===== src/rtl/mtc_pair_aligner.sv =====
// Pairs each SLC pipeline word with the pT-calc result that has the same muon ID,
// then presents the pair to the MTC packet formatter with a valid/ready handshake.

module mtc_pair_aligner_fifo #(
  parameter int W     = 32,
  parameter int DEPTH = 8
) (
  input  logic         clk,
  input  logic         rst,
  input  logic         push_i,
  input  logic [W-1:0] data_i,
  input  logic         pop_i,
  output logic [W-1:0] data_o,
  output logic         empty_o,
  output logic         ovf_o
);
  localparam int AW = (DEPTH > 1) ? $clog2(DEPTH) : 1;

  logic [W-1:0]  mem_q [DEPTH];
  logic [AW-1:0] wr_q, rd_q;
  logic [AW:0]   cnt_q;
  logic          ovf_q;
  logic          full, do_pop, do_push;

  assign full    = (cnt_q == (AW+1)'(DEPTH));
  assign empty_o = (cnt_q == '0);
  assign do_pop  = pop_i && !empty_o;
  // A pop in the same cycle frees the slot, so a push into a full FIFO still lands.
  assign do_push = push_i && (!full || do_pop);
  assign data_o  = mem_q[rd_q];
  assign ovf_o   = ovf_q;

  always_ff @(posedge clk or posedge rst) begin
    if (rst) begin
      wr_q  <= '0;
      rd_q  <= '0;
      cnt_q <= '0;
      ovf_q <= 1'b0;
    end else begin
      if (do_push) wr_q <= wr_q + AW'(1);
      if (do_pop)  rd_q <= rd_q + AW'(1);
      cnt_q <= cnt_q + (AW+1)'(do_push) - (AW+1)'(do_pop);
      if (push_i && !do_push) ovf_q <= 1'b1;
    end
  end

  always_ff @(posedge clk) begin
    if (do_push) mem_q[wr_q] <= data_i;
  end
endmodule

module mtc_pair_aligner #(
  parameter int PL_WIDTH    = 64,
  parameter int PT_WIDTH    = 48,
  parameter int DEPTH       = 8,
  parameter int TIMEOUT     = 64,
  parameter int PL_MUID_LSB = 0,
  parameter int PT_MUID_LSB = 0,
  parameter int MUID_WIDTH  = 20,
  parameter int BUSY_BIT    = 63
) (
  input  logic                clk,
  input  logic                rst,
  input  logic [PL_WIDTH-1:0] i_pl_data,
  input  logic                i_pl_valid,
  input  logic [PT_WIDTH-1:0] i_pt_data,
  input  logic                i_pt_valid,
  output logic [PL_WIDTH-1:0] o_slcpipeline,
  output logic [PT_WIDTH-1:0] o_ptcalc,
  output logic                o_valid,
  input  logic                i_ready,
  output logic                o_pl_overflow,
  output logic                o_pt_overflow,
  output logic [15:0]         o_timeout_cnt,
  output logic [15:0]         o_orphan_cnt
);
  localparam int TW = (TIMEOUT > 1) ? $clog2(TIMEOUT) : 1;

  typedef enum logic [1:0] {IDLE, MATCH, EMIT} state_t;

  state_t              state_q;
  logic [TW-1:0]       timer_q;
  logic [PL_WIDTH-1:0] slc_q;
  logic [PT_WIDTH-1:0] pt_q;
  logic                valid_q;
  logic [15:0]         tmo_cnt_q, orph_cnt_q;

  logic [PL_WIDTH-1:0] pl_head;
  logic [PT_WIDTH-1:0] pt_head;
  logic                pl_empty, pt_empty;
  logic                pl_pop, pt_pop, load, load_pt, orphan, tmo;

  mtc_pair_aligner_fifo #(.W(PL_WIDTH), .DEPTH(DEPTH)) u_pl_fifo (
    .clk(clk), .rst(rst), .push_i(i_pl_valid), .data_i(i_pl_data), .pop_i(pl_pop),
    .data_o(pl_head), .empty_o(pl_empty), .ovf_o(o_pl_overflow)
  );

  mtc_pair_aligner_fifo #(.W(PT_WIDTH), .DEPTH(DEPTH)) u_pt_fifo (
    .clk(clk), .rst(rst), .push_i(i_pt_valid), .data_i(i_pt_data), .pop_i(pt_pop),
    .data_o(pt_head), .empty_o(pt_empty), .ovf_o(o_pt_overflow)
  );

  // Match decision on the current heads; busy beats match beats orphan beats timeout.
  always_comb begin
    pl_pop  = 1'b0;
    pt_pop  = 1'b0;
    load    = 1'b0;
    load_pt = 1'b0;
    orphan  = 1'b0;
    tmo     = 1'b0;
    if (state_q == MATCH && !pl_empty) begin
      if (pl_head[BUSY_BIT]) begin
        load   = 1'b1;
        pl_pop = 1'b1;
      end else if (!pt_empty && (pl_head[PL_MUID_LSB +: MUID_WIDTH] ==
                                 pt_head[PT_MUID_LSB +: MUID_WIDTH])) begin
        load    = 1'b1;
        load_pt = 1'b1;
        pl_pop  = 1'b1;
        pt_pop  = 1'b1;
      end else if (!pt_empty) begin
        pt_pop = 1'b1;
        orphan = 1'b1;
      end else if (timer_q == TW'(TIMEOUT - 1)) begin
        load   = 1'b1;
        pl_pop = 1'b1;
        tmo    = 1'b1;
      end
    end
  end

  always_ff @(posedge clk or posedge rst) begin
    if (rst) begin
      state_q    <= IDLE;
      timer_q    <= '0;
      slc_q      <= '0;
      pt_q       <= '0;
      valid_q    <= 1'b0;
      tmo_cnt_q  <= '0;
      orph_cnt_q <= '0;
    end else begin
      case (state_q)
        IDLE: begin
          if (i_pl_valid) state_q <= MATCH;
        end
        MATCH: begin
          if (load) begin
            state_q <= EMIT;
            valid_q <= 1'b1;
            slc_q   <= pl_head;
            pt_q    <= load_pt ? pt_head : '0;
            timer_q <= '0;
            if (tmo && tmo_cnt_q != 16'hFFFF) tmo_cnt_q <= tmo_cnt_q + 16'd1;
          end else if (orphan) begin
            if (orph_cnt_q != 16'hFFFF) orph_cnt_q <= orph_cnt_q + 16'd1;
          end else begin
            timer_q <= timer_q + TW'(1);
          end
        end
        EMIT: begin
          if (i_ready) begin
            valid_q <= 1'b0;
            state_q <= (!pl_empty || i_pl_valid) ? MATCH : IDLE;
          end
        end
        default: state_q <= IDLE;
      endcase
    end
  end

  assign o_slcpipeline = slc_q;
  assign o_ptcalc      = pt_q;
  assign o_valid       = valid_q;
  assign o_timeout_cnt = tmo_cnt_q;
  assign o_orphan_cnt  = orph_cnt_q;
endmodule


===== config.mk =====
export PLATFORM = ihp-sg13g2
export DESIGN_NAME = mtc_pair_aligner
export DESIGN_NICKNAME = d
export VERILOG_FILES = /design/src/rtl/mtc_pair_aligner.sv
export SDC_FILE = /design/constraint.sdc
export NUM_CORES = 1
export LEC_CHECK = 0
export BUFFER_PORTS_ARGS = -buffer_cell sg13g2_buf_2
export CAP_MARGIN = 20
export CORE_MARGIN = 20
export CORE_UTILIZATION = 54
export DETAILED_ROUTE_END_ITERATION = 12
export PLACE_DENSITY = 0.82
export SETUP_SLACK_MARGIN = 0.5
export SLEW_MARGIN = 20
export SYNTH_ARGS = -nofsm -noshare
export SYNTH_HDL_FRONTEND = slang
export SYNTH_SLANG_ARGS = --single-unit

===== constraint.sdc =====
create_clock -name clk -period 3 [get_ports clk]
set_input_delay 0 -clock clk [delete_from_list [all_inputs] [get_ports clk]]
set_output_delay 0 -clock clk [all_outputs]
set_load 0.005 [all_outputs]

==> results of run 1 <==
flip-flops by register name, indices dropped and copies added (netlist names):
register / count
o_orphan_cnt: 16
o_ptcalc: 48
o_slcpipeline: 64
o_timeout_cnt: 16
o_valid: 1
state_q: 2
timer_q: 6
u_pl_fifo.cnt_q: 4
u_pl_fifo.mem_q: 512
u_pl_fifo.ovf_o: 1
u_pl_fifo.rd_q: 3
u_pl_fifo.wr_q: 3
u_pt_fifo.cnt_q: 4
u_pt_fifo.mem_q: 384
u_pt_fifo.ovf_o: 1
u_pt_fifo.rd_q: 3
u_pt_fifo.wr_q: 3
worst min-delay path, stage by stage:
cell and delay (ps):
dlygate4sd3_1 340, buf_2 120, mux2_1 100
cells by family (layout without fill, tap and decap cells):
logic type / count (synthesis) / count (layout) / share of synthesized area
mux: 1186 / 1186 / 0.293
other cells: 1 / 897 / 0.0000819
xor+xnor: 65 / 65 / 0.0107
compound gates: 208 / 208 / 0.0223
buf+inv: 387 / 1025 / 0.0513
simple gates: 310 / 310 / 0.0299
flops: 1071 / 1071 / 0.592
per-layer routing:
metal   track usage  part of all wire
Metal2        0.257              0.56
Metal3        0.156              0.42
Metal4      0.00169             0.017
Metal5            0           0.00023
final cells by class:
cell class                      count  area (um2)  area share
Clock inverter                      1        5.44   0.0000505
Tie cell                          896        6500      0.0603
Timing Repair Buffer              801        8490      0.0787
Antenna cell                        1        5.44   0.0000505
Multi-Input combinational cell   1769       31600       0.293
Inverter                           34         187     0.00173
Clock buffer                      189        8570      0.0795
Sequential cell                  1071       52500       0.486
layout by cell type, fill, tap and decap left out, types with 101 or more instances in the layout:
cell type,netlist,layout
buf_16,10,190
mux2_1,961,946
tiehi,1,896
mux4_1,224,224
o21ai_1,101,101
nand2_1,119,116
buf_2,50,346
buf_1,190,244
dlygate4sd3_1,0,116
dfrbpq_1,1071,1067
power by group through the flow:
stage,sequential [mW],clock (mW),combinational (mW)
6_report,31.0,13.6,16.7
5_1_grt,31.5,14.1,17.9
4_1_cts,31.0,13.6,16.3
3_5_place_dp,31.1,0,15.8
3_3_place_gp,30.9,0,15.5
2_1_floorplan,30.0,0,13.2
through the flow:
stage	worst slack [ps]	instance area, um2
2_1_floorplan	1010	95100
3_3_place_gp	194	96300
3_5_place_dp	97.0	96300
4_1_cts	443	107000
5_1_grt	393	108000
6_report	516	108000
repair_timing:
action	in CTS	in global routing
endpoints found under the setup margin	914	763
hold endpoints to repair	912	0
resized for setup	65	91
setup buffers	11	50
pin swaps	8	9
hold buffers	116	0
worst min-delay path by stage:
stage	endpoint	start	cells after the start
floorplan	state_q[1]	i_ready	2
global placement	o_slcpipeline[30]	o_slcpipeline[30]	1
detailed placement	o_slcpipeline[28]	o_slcpipeline[28]	1
CTS	u_pl_fifo.mem_q[2][39]	i_pl_data[39]	3
global route	u_pl_fifo.mem_q[4][24]	i_pl_data[24]	3
finish	u_pl_fifo.mem_q[2][39]	i_pl_data[39]	3
==> impl_metrics.py, run 1 <==
metrics = {
    "die": {
        "die_h_um": 445,
        "nWellTaps": 0,
        "die_x_um": 445,
        "rows": 106,
        "start_util": 0.546,
        "dieArea_mm2": 0.198,
        "ios": 264,
        "core_area_mm2": 0.162,
    },
    "finish": {
        "layout-area-overhead-vs-synth_pct": 21.8,
        "final_util": 0.665,
        "final_cells": 4762,
        "drive_above_1_share": 0.141,
        "fill_cells": 6620,
        "final_nets": 4873,
    },
    "cts": {
        "cts.sink_count": 1071,
        "clk_pin_slew_ps": 20,
        "cts_made_buffers": 183,
        "htreeDepth": 5,
        "tritoncts": "done",
        "cts_buffer_depth": 4,
        "insertion_delay_ps": 410,
        "root_buffer": "buf_16",
    },
    "yosys": {
        "yosysTopAreaCell": "dfrbpq_1",
        "synth.yosys.warnings": 1,
        "post-synth-top-count-cell": "dfrbpq_1",
        "ys_seq_area_frac": 0.592,
        "synthTopCellsByCount": "dfrbpq_1 (1071), mux2_1 (961), mux4_1 (224)",
        "syn_area_mm2": 0.0886,
        "synth_top_area_share": 0.592,
        "synth.area.top_cells": "dfrbpq_1 (59%), mux2_1 (20%), mux4_1 (9.6%), buf_8 (1.7%), buf_1 (1.6%)",
        "synth_ff_type": "dfrbpq_1",
        "synthCells": 3228,
        "ys_ff_latch": 1071,
        "synth_cell_type_count": 35,
        "avgSynthCellArea_um2": 27.4,
    },
    "route": {
        "metal3_length_um": 67100,
        "dr.pass1.iters": 4,
        "drt-wirelength-per-cell_um": 33.3,
        "dr.first_iter.drc_count": 1261,
        "drc_errors": 0,
        "via_per_inst": 6.00,
        "wl_metal2_um": 89000,
        "postRouteAntennaNets": 0,
        "wirelength_um": 159000,
        "wl_metal4_um": 2650,
        "num_vias": 28600,
    },
    "worst_setup_path": {
        "crit_path_frequent_cell": "buf_1",
        "critPathLaunchType": "flip-flop",
        "cp_slowest_cell": "dfrbpq_2",
        "ff2ff_path_depth": 26,
        "crit_type": "reg -> reg",
        "worstPathRequired_ps": 3280,
        "cp_max_fo": 6,
        "crit_buf_inv": 23,
        "crit_path_end_kind": "flip-flop",
        "r2r_end": "o_ptcalc[0]",
        "cpPeakStageDelay_ps": 260,
        "worstPathArrival_ps": 2770,
        "cp.depth": 26,
        "crit_end": "o_ptcalc[0]",
        "r2r_slack_ps": 520,
        "crit_path_start": "u_pt_fifo.rd_q[0]",
        "r2r-start": "u_pt_fifo.rd_q[0]",
        "cp_top_family": "buffers and inverters",
    },
    "timing": {
        "period_share": 0.828,
        "fin_crit_ps": 2480,
        "drv_fanout": 2,
        "slew_headroom": 0.809,
        "tns_ps": 0,
        "worstMarginPinSlew_ps": 479,
        "holdWs_ps": 217,
        "final-setup-viol-count": 0,
        "fin_skew_ps": 18.6,
        "fmax_mhz": 403,
        "drv_slew": 0,
        "rsz0062_at_grt": "true",
        "hold_viol_final": 0,
    },
    "pwr": {
        "p_sw_frac": 0.219,
        "power_density_mw_per_mm2": 568,
        "seqPwrFrac": 0.506,
        "ir_worst_vdd_uv": 11800,
        "clock_power_share": 0.221,
        "p_total_mw": 61.3,
        "power.leakage_nw": 4360,
        "p_int_mw": 47.9,
        "p_sw_mw": 13.4,
        "combPwrFrac": 0.273,
    },
    "worst_hold_path": {
        "hold_path.class": "in -> reg",
    },
    "global_routing": {
        "grt_pass1_vias": 30900,
        "antenna_found_initial": 2,
        "grt_pass1_wl_um": 237000,
        "track_usage": 0.101,
        "grt_max_degree": 17,
        "grt_overflow_total": 0,
    },
    "place": {
        "dp_hpwl_um": 115000,
        "port_buffers": 263,
        "post-place-cells": 4394,
        "routabilityCongestion": 0.492,
    },
    "status": {
        "violations": "fanout limit",
        "status": "finished with violations",
    },
    "job": {
        "drv_cap": 0,
    },
}
Note: power is estimated with default switching activity, not from simulation.
==> run 2, diff against run 1 <==
--- a/config.mk
+++ b/config.mk
@@ -8,9 +8,9 @@
 export BUFFER_PORTS_ARGS = -buffer_cell sg13g2_buf_2
 export CAP_MARGIN = 20
 export CORE_MARGIN = 20
-export CORE_UTILIZATION = 54
+export CORE_UTILIZATION = 55
 export DETAILED_ROUTE_END_ITERATION = 12
-export PLACE_DENSITY = 0.82
+export PLACE_DENSITY = 0.8
 export SETUP_SLACK_MARGIN = 0.5
 export SLEW_MARGIN = 20
 export SYNTH_ARGS = -nofsm -noshare
==> constraint.sdc (replaced) <==
create_clock -name clk -period 2.52 [get_ports clk]
set_input_delay 0 -clock clk [delete_from_list [all_inputs] [get_ports clk]]
set_output_delay 0 -clock clk [all_outputs]
set_load 0.005 [all_outputs]
==> impl_metrics.py, run 2 (synthesized netlist as in run 1, its figures left out) <==
metrics = {
    "timing": {
        "holdWs_ps": 208,
        "slew_headroom": 0.829,
        "period_share": 0.952,
        "final-setup-viol-count": 0,
        "drv_fanout": 1,
        "fmax_mhz": 417,
        "tns_ps": 0,
        "fin_skew_ps": 45.8,
        "fin_crit_ps": 2400,
        "hold_viol_final": 0,
        "worstMarginPinSlew_ps": 428,
        "drv_slew": 0,
        "rsz0062_at_grt": "true",
    },
    "worst_setup_path": {
        "worstPathRequired_ps": 2820,
        "cpPeakStageDelay_ps": 270,
        "worstPathArrival_ps": 2690,
        "cp_slowest_cell": "mux4_1",
        "critPathLaunchType": "flip-flop",
        "worstPathCellList": "buf_8, buf_1, mux4_1, mux2_2, xnor2_1, nand4_1, nor4_2, a21oi_2, buf_8, a21oi_2, buf_8, buf_2, buf_16, mux2_1",
        "cp_max_fo": 8,
        "crit_path_frequent_cell": "buf_8",
        "crit_type": "reg -> reg",
        "crit_path_end_kind": "flip-flop",
    },
    "finish": {
        "final_util": 0.707,
        "layout-area-overhead-vs-synth_pct": 27.0,
        "antenna_cells": 0,
        "layout_common_cells": "dfrbpq_1 (1065), mux2_1 (933), tiehi (896), buf_2 (323), buf_16 (258)",
        "fill_cells": 5981,
        "layout_commonest_cell": "dfrbpq_1",
        "largest_reg_flops": 512,
        "final_nets": 4981,
        "drive_above_1_share": 0.163,
        "largest_register": "u_pl_fifo.mem_q",
    },
    "die": {
        "die_x_um": 441,
        "core_area_mm2": 0.159,
        "ios": 264,
        "nWellTaps": 0,
        "start_util": 0.557,
        "die_h_um": 441,
        "dieArea_mm2": 0.195,
        "rows": 105,
    },
    "place": {
        "routabilityCongestion": 0.499,
        "dp_hpwl_um": 117000,
        "port_buffers": 263,
    },
    "route": {
        "dr.first_iter.drc_count": 1538,
        "via_per_inst": 5.99,
        "wirelength_um": 165000,
        "drc_errors": 0,
        "drt-wirelength-per-cell_um": 33.8,
        "postRouteAntennaNets": 0,
        "num_vias": 29200,
        "dr.pass1.iters": 5,
    },
    "global_routing": {
        "grt_max_degree": 17,
        "grt_overflow_total": 0,
        "track_usage": 0.104,
        "grt_pass1_vias": 31100,
        "antenna_found_initial": 4,
        "grt_pass1_wl_um": 240000,
    },
    "cts": {
        "htreeDepth": 5,
        "clk_pin_slew_ps": 20,
        "root_buffer": "buf_16",
        "cts_made_buffers": 183,
        "cts_buffer_depth": 4,
        "cts.sink_count": 1071,
        "tritoncts": "done",
        "insertion_delay_ps": 430,
    },
    "pwr": {
        "power.leakage_nw": 4040,
        "power_density_mw_per_mm2": 670,
        "ir_worst_vdd_uv": 13000,
    },
    "status": {
        "violations": "fanout limit",
        "status": "finished with violations",
    },
    "job": {
        "drv_cap": 0,
    },
    "worst_hold_path": {
        "hold_path.class": "in -> reg",
    },
}
run 2: cell type report:
type | count | area [um2] | share of cell area
Clock buffer | 189 | 8570 | 0.0762
Tie cell | 896 | 6500 | 0.0578
Timing Repair Buffer | 909 | 13100 | 0.116
Multi-Input combinational cell | 1769 | 31700 | 0.282
Clock inverter | 1 | 5.44 | 0.0000484
Inverter | 34 | 187 | 0.00166
Sequential cell | 1071 | 52500 | 0.466
run 2: worst max-delay path: cells and delay by family (launching register included):
family,cells,cell delay (ps)
buffers and inverters,6,720
multiplexers,3,600
AND/OR/NAND/NOR,2,380
AO/OA/AOI/OAI,2,270
flip-flops,1,210
XOR/XNOR,1,100
run 2: report_power, final:
part	internal, mW	switching (mW)	total (mW)
Combinational	14.0	8.21	22.3
Clock	10.9	5.25	16.2
Sequential	33.9	3.07	37.0
run 2: path summary, 6_finish.rpt:
check,slack [ps],end,from,cells after the start
max in group asynchronous,1360,o_ptcalc[20],rst,6
worst max register to register,120,u_pl_fifo.mem_q[5][33],u_pt_fifo.rd_q[2],14
worst min-delay path,210,u_pl_fifo.mem_q[3][48],i_pl_data[48],3
min in group asynchronous,310,o_slcpipeline[46],rst,3
worst max-delay path,120,u_pl_fifo.mem_q[5][33],u_pt_fifo.rd_q[2],14
worst min register to register,280,o_slcpipeline[41],o_slcpipeline[41],2
run 2: metrics by stage:
| stage | total power [mW] | instances | setup WS, ps | cell area (um2) |
|---|---|---|---|---|
| 4_1_cts | 74.0 | 4766 | 267 | 110000 |
| 3_3_place_gp | 56.1 | 4425 | -17.8 | 98100 |
| 2_1_floorplan | 51.5 | 4123 | 526 | 95100 |
| 6_report | 75.4 | 4869 | 121 | 113000 |
| 3_5_place_dp | 56.8 | 4425 | -40.8 | 98100 |
| 5_1_grt | 78.2 | 4869 | 6.29 | 113000 |
run 2: layer usage:
metal	share of wire	wire length [um]	up-vias	track usage
Metal2	0.57	94000	13600	0.265
Metal3	0.41	67800	445	0.160
Metal4	0.016	2660	12	0.000682
Metal1	-	-	15100	-
Metal5	0.00035	57	-	0
run 2: timing repair:
action	4_1_cts	5_1_grt
setup buffers	36	102
endpoints found under the hold margin	911	8
gates resized for setup	156	187
cloned	0	0
pin swaps	16	30
setup endpoints to repair	1061	1055
hold buffers	115	1
